$ cat src/rtl/seq_gen_01110_if.sv
// seq_gen_01110_if: request/status and dual-rail symbol bundle of the 01110 pattern transmitter
interface seq_gen_01110_if #(
    parameter int REP_W = 4
);
    logic             start;
    logic [REP_W-1:0] reps;
    logic             hold;
    logic             A;
    logic             B;
    logic             sym_vld;
    logic             last_bit;
    logic             busy;
    logic             done;
    modport master (output start, reps, hold, input A, B, sym_vld, last_bit, busy, done);
    modport slave (input start, reps, hold, output A, B, sym_vld, last_bit, busy, done);
endinterface

$ cat src/rtl/seq_gen_01110.sv
// seq_gen_01110: repeats a fixed pattern MSB-first on a dual-rail pair with idle gaps between copies
module seq_gen_01110 #(
    parameter int               PAT_W   = 5,
    parameter logic [PAT_W-1:0] PATTERN = 5'b01110,
    parameter int               GAP     = 2,
    parameter int               REP_W   = 4
) (
    input logic              clk,
    input logic              clr,
    seq_gen_01110_if.slave   bus
);
    localparam int IW = $clog2(PAT_W);
    localparam int GW = (GAP > 0) ? $clog2(GAP + 1) : 1;
    typedef enum logic [1:0] {S_IDLE, S_SEND, S_GAP, S_FIN} state_t;
    state_t           st, nst;
    logic [IW-1:0]    idx, nidx;
    logic [GW-1:0]    gcnt, ngcnt;
    logic [REP_W-1:0] rcnt, nrcnt;
    logic             stall, nstall, nvld;
    // stall marks the current cycle as held; position only advances on non-stalled cycles
    always_comb begin
        nst = st;
        nidx = idx;
        ngcnt = gcnt;
        nrcnt = rcnt;
        case (st)
            S_SEND: if (!stall) begin
                if (idx != '0) nidx = idx - 1'b1;
                else begin
                    nrcnt = rcnt - 1'b1;
                    nidx = IW'(PAT_W - 1);
                    ngcnt = '0;
                    nst = (rcnt == REP_W'(1)) ? S_FIN : (GAP > 0) ? S_GAP : S_SEND;
                end
            end
            S_GAP: if (!stall) begin
                ngcnt = gcnt + 1'b1;
                nidx = IW'(PAT_W - 1);
                nst = (gcnt == GW'(GAP - 1)) ? S_SEND : S_GAP;
            end
            default: begin
                nidx = IW'(PAT_W - 1);
                nrcnt = bus.reps;
                nst = !bus.start ? S_IDLE : (bus.reps != '0) ? S_SEND : S_FIN;
            end
        endcase
        nstall = bus.hold && (nst == S_SEND || nst == S_GAP);
        nvld = (nst == S_SEND) && !nstall;
    end
    always_ff @(posedge clk or negedge clr) begin
        if (!clr) begin
            st <= S_IDLE;
            idx <= '0;
            gcnt <= '0;
            rcnt <= '0;
            stall <= 1'b0;
            bus.A <= 1'b0;
            bus.B <= 1'b0;
            bus.sym_vld <= 1'b0;
            bus.last_bit <= 1'b0;
            bus.busy <= 1'b0;
            bus.done <= 1'b0;
        end else begin
            st <= nst;
            idx <= nidx;
            gcnt <= ngcnt;
            rcnt <= nrcnt;
            stall <= nstall;
            bus.A <= nvld && !PATTERN[nidx];
            bus.B <= nvld && PATTERN[nidx];
            bus.sym_vld <= nvld;
            bus.last_bit <= nvld && (nidx == '0);
            bus.busy <= (nst == S_SEND) || (nst == S_GAP);
            bus.done <= nst == S_FIN;
        end
    end
endmodule

$ cat src/flat_wrapper.sv
// flat-port wrapper written by rule: the top's interface ports become plain ports
module seq_gen_01110_flat 
#(
    parameter int               PAT_W   = 5,
    parameter logic [PAT_W-1:0] PATTERN = 5'b01110,
    parameter int               GAP     = 2,
    parameter int               REP_W   = 4
)
  (clk, clr, bus_start, bus_reps, bus_hold, bus_A, bus_B, bus_sym_vld, bus_last_bit, bus_busy, bus_done);
  seq_gen_01110_if #(.REP_W(REP_W)) bus_i ();
  input logic clk;
  input logic clr;
  input wire logic [$bits(bus_i.start)-1:0] bus_start;
  input wire logic [$bits(bus_i.reps)-1:0] bus_reps;
  input wire logic [$bits(bus_i.hold)-1:0] bus_hold;
  output wire logic [$bits(bus_i.A)-1:0] bus_A;
  output wire logic [$bits(bus_i.B)-1:0] bus_B;
  output wire logic [$bits(bus_i.sym_vld)-1:0] bus_sym_vld;
  output wire logic [$bits(bus_i.last_bit)-1:0] bus_last_bit;
  output wire logic [$bits(bus_i.busy)-1:0] bus_busy;
  output wire logic [$bits(bus_i.done)-1:0] bus_done;
  assign bus_i.start = bus_start;
  assign bus_i.reps = bus_reps;
  assign bus_i.hold = bus_hold;
  assign bus_A = bus_i.A;
  assign bus_B = bus_i.B;
  assign bus_sym_vld = bus_i.sym_vld;
  assign bus_last_bit = bus_i.last_bit;
  assign bus_busy = bus_i.busy;
  assign bus_done = bus_i.done;
  seq_gen_01110 #(.PAT_W(PAT_W), .PATTERN(PATTERN), .GAP(GAP), .REP_W(REP_W)) u_core (.clk(clk), .clr(clr), .bus(bus_i));
endmodule
$ cat config.mk
export PLATFORM = asap7
export DESIGN_NAME = seq_gen_01110_flat
export DESIGN_NICKNAME = d
export VERILOG_FILES = /design/src/rtl/seq_gen_01110_if.sv /design/src/rtl/seq_gen_01110.sv /design/src/flat_wrapper.sv
export SDC_FILE = /design/constraint.sdc
export NUM_CORES = 1
export LEC_CHECK = 0
export BUFFER_PORTS_ARGS = -buffer_cell BUFx2_ASAP7_75t_R
export CAP_MARGIN = 20
export CORE_MARGIN = 2.5
export CORE_UTILIZATION = 60
export CORNER = WC
export CTS_CLUSTER_DIAMETER = 8
export DETAILED_ROUTE_END_ITERATION = 8
export PLACE_DENSITY_LB_ADDON = 0.15
export SKIP_CTS_REPAIR_TIMING = 1
export SLEW_MARGIN = 0
export SYNTH_ARGS = -nofsm -noshare
export SYNTH_HDL_FRONTEND = slang
export SYNTH_SLANG_ARGS = --single-unit
$ cat constraint.sdc
# times in ps, capacitances in fF
create_clock -name clk -period 1110 [get_ports clk]
set_clock_uncertainty 20 [all_clocks]
set_input_delay 111 -clock clk [delete_from_list [all_inputs] [get_ports clk]]
set_output_delay 111 -clock clk [all_outputs]
set_load 3 [all_outputs]
==> flow_summary.json, run 1 <==
{
  "status": "complete, no violations",
  "synth_cell_types": 30,
  "wl_um": 287,
  "route.detailed.drc": 0,
  "nets": 156,
  "drv_cap": 0,
  "detail-route-antenna-nets": 0,
  "synth.top_cells.by_count": "DFFASRHQNx1, INVx1, AND3x1, NAND2x1, OA21x2",
  "synth_warnings": 1,
  "dieHeight_um": 10.3,
  "rsz0062_at_grt": "false",
  "p_sw_uw": 39.8,
  "wl_m4_um": 26,
  "synth_comb_area_leader": "simple AND/OR/NAND/NOR gates",
  "numCtsBuffers": 3,
  "crit_type": "reg -> reg",
  "synthDominantCellAreaShare_pct": 40.0,
  "vdd_ir_drop_max_v": 0.00238,
  "cts.clk_slew.worst_paths_ps": 43,
  "synth.area.top_cells": "DFFASRHQNx1, OA21x2, BUFx6f",
  "worst_slew_pin_slew_ps": 190,
  "fin_total_pwr_uw": 93.5,
  "viasPerCell": 6.10,
  "syn-instance-count": 123,
  "area_delta_synth_final_pct": 11.2,
  "dr.pass1.iters": 2,
  "avgSynthCellArea_um2": 0.139,
  "cp.arrival_ps": 578,
  "dieArea_um2": 107,
  "m2_length_um": 90,
  "rows": 19,
  "vias": 1123,
  "fin_crit_ps": 556,
  "grt_max_degree": 19,
  "portBuffers": 13,
  "gp_congestion": 0.480,
  "worstPathRequired_ps": 1132,
  "drt_iter0_markers": 26,
  "ff2ff_path_depth": 5,
  "diodes": 0,
  "synth.most_common_cell": "DFFASRHQNx1",
  "cts_tree": "built",
  "layout-drive-gt1-share_pct": 30.1,
  "ys_seq_elements": 18,
  "wl_m3_um": 151,
  "timing.fmax_mhz": 1800,
  "grt_pass1_vias": 1046,
  "grt-ovfl-total": 0,
  "synth_fa_ha_area_share_pct": 0,
  "hold_violations": 0,
  "core_um2": 27.1,
  "grt_usage_pct": 3.33,
  "pwr-share-comb_pct": 57.3,
  "p_per_area_nw_per_um2": 4930,
  "clockBufferDepth": 2,
  "synth-compound-area-share_pct": 18.1,
  "wl_per_cell_um": 1.56,
  "worstHoldPathType": "in -> async",
  "cts_root_buf": "BUFx2",
  "clock-sinks": 18,
  "setup_viol": 0,
  "p_int_uw": 53.5,
  "cts_max_level": 1,
  "synthesis.area_um2": 17.1,
  "slew_viol_final": 0,
  "p_leak_nw": 171,
  "io_pins": 14,
  "worst_setup_path_end_kind": "flop",
  "yosysSeqAreaShare_pct": 40.0,
  "die_x_um": 10.3,
  "tns_ps": 0,
  "synth_top_area_cell": "DFFASRHQNx1",
  "clkLatencyLatePin_ps": 65,
  "p_seq_share_pct": 35.9,
  "min_period_over_period_pct": 50.0,
  "async_flop_share_pct": 100,
  "critical_path.max_fanout": 15,
  "swShare_pct": 42.6,
  "synthSimpleGateAreaFrac_pct": 25.3,
  "grt_pass1_wl_um": 473,
  "start_util_pct": 62.8,
  "dpl.hpwl_um": 230,
  "power.share.clock_pct": 6.8,
  "slew_headroom_pct": 40.7,
  "synthFlopType": "DFFASRHQNx1",
  "cp-start-kind": "flop",
  "synth_xor_xnor_area_share_pct": 5.73
}
==> area by class of cell <==
type / count / area [um^2]
well taps: 38 / 1.11
inverters: 16 / 0.700
tie cells: 18 / 0.787
multi-input cells: 78 / 8.38
repair buffers: 13 / 0.948
fillers: 145 / 8.18
flip-flops and latches: 18 / 6.82
clock buffers: 3 / 0.219
==> critical path: stages (launching register included) <==
cell         delay [ps]
DFFASRHQNx1         171
INVx1               109
AND4x1               67
OR4x1                45
AND3x1               62
AND4x2               57
==> power by group through the flow <==
stage                     Clock, mW  Combinational, mW  Sequential [mW]
after floorplan                   0             0.0604           0.0272
after CTS                   0.00663             0.0537           0.0335
after global routing        0.00716             0.0558           0.0342
after global placement            0             0.0529           0.0336
final                       0.00638             0.0535           0.0335
after detailed placement          0             0.0535           0.0340
==> cells in the final DEF (no fill, tap or decap), drive strengths merged <==
cell type / instances
AND2: 8
AND3: 8
AND4: 4
AO21: 6
AO32: 2
AOI21: 3
AOI211: 1
AOI22: 1
BUF: 16
DFFASRHQN: 18
INV: 16
NAND2: 8
NAND3: 1
NOR2: 3
NOR3: 1
OA21: 8
OA211: 2
OAI21: 4
OAI22: 1
OR2: 2
OR3: 6
OR4: 3
TIEHI: 18
XNOR2: 3
XOR2: 3
==> flip-flops by register name (all words and copies together) (netlist names) <==
signal and flops:
u_core.bus.A 1, u_core.bus.B 1, u_core.bus.busy 1, u_core.bus.done 1, u_core.bus.last_bit 1, u_core.bus.sym_vld 1, u_core.gcnt 2, u_core.idx 3
u_core.rcnt 4, u_core.st 2, u_core.stall 1
==> cells by family after synthesis <==
family,Yosys count
simple gates,44
compound gates,28
buf+inv,26
flops,18
xor+xnor,6
other cells,1
==> metrics by stage <==
step	hold WS (ps)	setup slack [ps]	area, um^2	util [%]	instances
2_1_floorplan	62.8	684	17.8	-	140
3_3_place_gp	70.4	566	18.7	69.1	181
3_5_place_dp	72.1	560	18.7	69.1	181
4_1_cts	31.6	557	19.0	69.9	184
5_1_grt	29.1	539	19.0	69.9	184
6_report	31.7	554	19.0	69.9	184
==> per-layer routing <==
layer / track usage, % / part of all wire [%] / vias up
M3: 7.30 / 53 / 62
M1: - / - / 435
M6: 0 / 0 / 0
M4: 1.18 / 9.1 / 16
M2: 5.91 / 31 / 610
M7: 0 / 0 / -
M5: 1.65 / 6.3 / 0
==> path summary, 6_finish.rpt <==
kind	from	to	slack, ps
setup / recovery	u_core.st[0]	u_core.bus.last_bit	554
hold / removal	clr	u_core.idx[2]	32
setup reg to reg	u_core.st[0]	u_core.bus.last_bit	554
hold reg to reg	u_core.rcnt[3]	u_core.rcnt[3]	71
max in group asynchronous	clr	u_core.st[0]	1004
min in group clk	bus_hold	u_core.stall	50
Power figures use the tool's default switching activity.
==> inputs of run 2 (changes only) <==
Settings changed: CORE_UTILIZATION 60 to 58.
Clock period 1110 ps to 560 ps, I/O delays scaled along.
==> run 2 against run 1 <==
  * Register-to-register slack worse by 490 ps
  * Count of clock-buffer cells in the layout is 1 higher
  * Via count is 3.0% higher
  * Fmax is 12% higher
  * Highest routed layer unchanged
  * Sequential share of layout area is 1.4 points lower
  * Core utilization is 2.1 points higher
  * Routed wire length is 6.6% higher
  * Die area is 1.8% higher
  * Global-route usage is 0.15 points higher
  * Largest power group unchanged
==> flow_summary.json, run 2 (same netlist as run 1, synthesis figures left out) <==
{
  "grt_pass1_vias": 1106,
  "core_um2": 27.4,
  "worstHoldPathCells": 3,
  "gp_congestion": 0.503,
  "multi_input_area_um2": 8.38,
  "path_delay_family": "simple AND/OR/NAND/NOR gates",
  "slew_headroom_pct": 56.9,
  "vias": 1157,
  "register_area_um2": 6.82,
  "ff2ff_path_depth": 5,
  "slowest_delay_ps": 134,
  "cts_max_level": 1,
  "dieArea_um2": 109,
  "layout-drive-gt1-share_pct": 34.2,
  "timing.fmax_mhz": 2010,
  "cp-start-kind": "flop",
  "area_delta_synth_final_pct": 15.6,
  "worstPathRequired_ps": 584,
  "slew_viol_final": 0,
  "dr.pass1.iters": 2,
  "grt_usage_pct": 3.47,
  "route.detailed.drc": 0,
  "nets": 164,
  "p_per_area_nw_per_um2": 9860,
  "diodes": 0,
  "cp_slowest_cell": "DFFASRHQNx1",
  "grt_pass1_wl_um": 505,
  "tns_ps": 0,
  "wl_um": 306,
  "viasPerCell": 5.99,
  "die_x_um": 10.4,
  "dieHeight_um": 10.4,
  "clkLatencyLatePin_ps": 67,
  "worstHoldPathType": "in -> reg",
  "critical_path.max_fanout": 12,
  "grt-ovfl-total": 0,
  "drt_iter0_markers": 25,
  "layout_commonest_cell": "BUFx2",
  "status": "complete, no violations",
  "worst_setup_path_end_kind": "flop",
  "critical_path_buf_inv_count": 1,
  "clock-sinks": 18,
  "grt_max_degree": 19,
  "fin_crit_ps": 497,
  "fin_total_pwr_uw": 194,
  "vdd_ir_drop_max_v": 0.00516,
  "dpl.hpwl_um": 241,
  "min_period_over_period_pct": 88.7,
  "hold_violations": 0,
  "crit_type": "reg -> reg",
  "rsz0062_at_grt": "false",
  "worst_slew_pin_slew_ps": 138,
  "wl_per_cell_um": 1.59,
  "path_cells": "INVx1 -> AND4x1 -> OR4x1 -> AND3x1 -> AND4x2",
  "cts.clk_slew.worst_paths_ps": 46,
  "rows": 19,
  "detail-route-antenna-nets": 0,
  "cp.arrival_ps": 521,
  "portBuffers": 13,
  "fillers": 140,
  "cp_num_cells": 5,
  "numCtsBuffers": 3,
  "io_pins": 14,
  "start_util_pct": 62.2,
  "p_leak_nw": 183,
  "top_regs": "u_core.rcnt (4), u_core.idx (3)",
  "top_register": "u_core.rcnt",
  "drv_cap": 0,
  "cts_tree": "built",
  "setup_viol": 0,
  "clockBufferDepth": 2,
  "cts_root_buf": "BUFx2",
  "mostFrequentLayoutCells": "BUFx2, DFFASRHQNx1, TIEHIx1, INVx1",
  "largest_reg_flops": 4
}
[run 2: area by class of cell]
cell class              instances  area share [%]
clock buffers                   4            2.00
well taps                      38            5.62
multi-input cells              78            42.5
tie cells                      18            3.99
repair buffers                 21            7.76
flip-flops and latches         18            34.6
inverters                      16            3.55
[run 2: worst min-delay path, delay by kind of cell]
family                 cells  cell delay, ps
buffers and inverters      2              51
and+or+nand+nor            1              28
[run 2: through the flow]
step	cell area (um^2)	hold slack (ps)	instances	setup WS, ps	utilization [%]
floorplan	17.8	7.75	140	134	-
global placement	19.0	58.9	185	74.2	69.4
detailed placement	19.0	60.3	185	66.0	69.4
CTS	19.4	-25.2	189	64.4	70.9
global route	19.7	13.2	193	48.3	71.9
finish	19.7	19.0	193	63.4	71.9
[run 2: layer usage]
metal / GRT usage [%] / share of wire (%) / vias up / wire length [um]
M1: - / - / 452 / -
M2: 6.66 / 33 / 639 / 101
M3: 7.51 / 56 / 52 / 171
M4: 1.06 / 5.9 / 14 / 18
M5: 1.55 / 4.6 / 0 / 14
M6: 0 / 0 / 0 / 0
M7: 0 / 0 / - / 0
[run 2: worst paths after layout]
kind / to / slack [ps] / from
max in group asynchronous: u_core.st[0] / 460 / clr
worst max register to register: u_core.bus.last_bit / 63 / u_core.st[0]
worst max-delay path: u_core.bus.last_bit / 63 / u_core.st[0]
min in group asynchronous: u_core.idx[0] / 21 / clr
worst min register to register: u_core.rcnt[3] / 72 / u_core.rcnt[3]
worst min-delay path: u_core.stall / 19 / bus_hold
[run 2: power breakdown]
| part | total, mW | switching (mW) | internal, mW |
|---|---|---|---|
| combinational | 0.117 | 0.0581 | 0.0589 |
| clock | 0.0182 | 0.00917 | 0.00900 |
| sequential | 0.0592 | 0.0143 | 0.0448 |
==> inputs of run 3 (changes only) <==
Settings changed: REMOVE_ABC_BUFFERS from default to 1.
==> run 3 against run 2 <==
  * The run now ends with negative hold slack unresolved
  * Sequential share of layout area is 0.26 points higher
  * Routed wire length is 4.2% lower
  * Via count is 1.1% lower
  * Cell area down 0.74%
  * Worst setup slack better by 29 ps
  * Critical path depth rose by 1
  * Worst hold slack got worse by 21 ps
  * Cell count down 1.0%
==> flow_summary.json, run 3 (same netlist as run 1, synthesis figures left out) <==
{
  "drt_iter0_markers": 26,
  "top_regs": "u_core.rcnt (4), u_core.idx (3)",
  "worst_hold_slack_ps": -1.96,
  "detail-route-antenna-nets": 0,
  "worstPathRequired_ps": 580,
  "top_register": "u_core.rcnt",
  "fin_crit_ps": 468,
  "slowest_delay_ps": 100,
  "nets": 162,
  "crit_type": "reg -> reg",
  "cp-start-kind": "flop",
  "timing.fmax_mhz": 2140,
  "clock-sinks": 18,
  "final_area_um2": 19.6,
  "min_period_over_period_pct": 83.6,
  "core_um2": 27.4,
  "top_usage_layer": "M2",
  "worstHoldPathType": "in -> async",
  "vias": 1144,
  "grt-ovfl-total": 0,
  "start_util_pct": 62.2,
  "tns_ps": 0,
  "largest_reg_flops": 4,
  "clkLatencyLatePin_ps": 66,
  "numCtsBuffers": 3,
  "clockBufferDepth": 2,
  "use_m3_pct": 6.84,
  "critical_path_buf_inv_count": 1,
  "grt_usage_pct": 3.39,
  "path_cells": "BUFx2 -> XOR2x2 -> OR3x1 -> OA211x2 -> AND3x1 -> AND4x2",
  "dieArea_um2": 109,
  "slew_headroom_pct": 58.4,
  "worst_slew_pin_slew_ps": 133,
  "worst_setup_path_end_kind": "flop",
  "failed_checks": "negative hold slack",
  "cts_root_buf": "BUFx2",
  "cp_slowest_cell": "DFFASRHQNx1",
  "grt_pass1_wl_um": 489,
  "slew_viol_final": 0,
  "rsz0062_at_grt": "false",
  "grtUsagem2_pct": 7.00,
  "diodes": 0,
  "setup_viol": 0,
  "layout_commonest_cell": "BUFx2",
  "m4_usage_pct": 0.951,
  "wl_um": 293,
  "drv_cap": 0,
  "cts_tree": "built",
  "utilization_pct": 71.4,
  "cts_max_level": 1,
  "p_per_area_nw_per_um2": 9880,
  "hold_violations": 9,
  "path_delay_family": "simple AND/OR/NAND/NOR gates",
  "rows": 19,
  "dpl-instance-area_um2": 19.0,
  "grt_pass1_vias": 1052,
  "area_delta_synth_final_pct": 14.8,
  "status": "complete, but fails checks",
  "cp.arrival_ps": 488,
  "fin_total_pwr_uw": 193,
  "critical_path.max_fanout": 14,
  "grt_max_degree": 19,
  "viasPerCell": 5.99,
  "dieHeight_um": 10.4,
  "fillers": 152,
  "cts.clk_slew.worst_paths_ps": 48,
  "dpl.hpwl_um": 234,
  "io_pins": 14,
  "route.detailed.drc": 0,
  "portBuffers": 13,
  "die_x_um": 10.4,
  "dr.pass1.iters": 2,
  "gp_congestion": 0.482,
  "p_leak_nw": 181,
  "r2r_setup_slack_ps": 92,
  "layout-drive-gt1-share_pct": 33.3,
  "vdd_ir_drop_max_v": 0.00648,
  "wl_per_cell_um": 1.53,
  "mostFrequentLayoutCells": "BUFx2, DFFASRHQNx1, TIEHIx1, INVx1"
}
-- run 3: changes by cell type in the layout (fill, tap and decap cells not counted) --
cell   change
BUFx2      -2
-- run 3: through the flow --
step                      setup WS, ps  std cells
after floorplan                   44.0        130
final                             91.9        191
after global placement             102        185
after global routing              76.3        191
after detailed placement          96.4        185
after CTS                         90.5        189
-- run 3: report_power, final --
part / switching (mW) / internal [mW]
clock network: 0.00889 / 0.00899
logic: 0.0590 / 0.0587
registers: 0.0128 / 0.0448
total: 0.0807 / 0.112
-- run 3: path summary, 6_finish.rpt --
kind	startpoint	end	cells past startpoint
hold / removal	clr	u_core.bus.busy	2
max in group asynchronous	clr	u_core.rcnt[3]	2
setup reg to reg	u_core.st[0]	u_core.bus.last_bit	6
min in group clk	bus_reps[1]	u_core.rcnt[1]	3
hold reg to reg	u_core.rcnt[3]	u_core.rcnt[3]	1
setup / recovery	u_core.st[0]	u_core.bus.last_bit	6
-- run 3: layout make-up --
type / count / area, um^2 / area share (%)
multi-input cells: 78 / 8.38 / 42.8
repair buffers: 19 / 1.39 / 7.07
tie cells: 18 / 0.787 / 4.02
flip-flops and latches: 18 / 6.82 / 34.8
clock buffers: 4 / 0.394 / 2.01
inverters: 16 / 0.700 / 3.57
well taps: 38 / 1.11 / 5.66
-- run 3: layer usage --
layer / vias up / wire (um)
M1: 449 / -
M2: 609 / 102
M3: 71 / 153
M4: 15 / 22
M5: 0 / 15
M6: 0 / 0
M7: - / 0
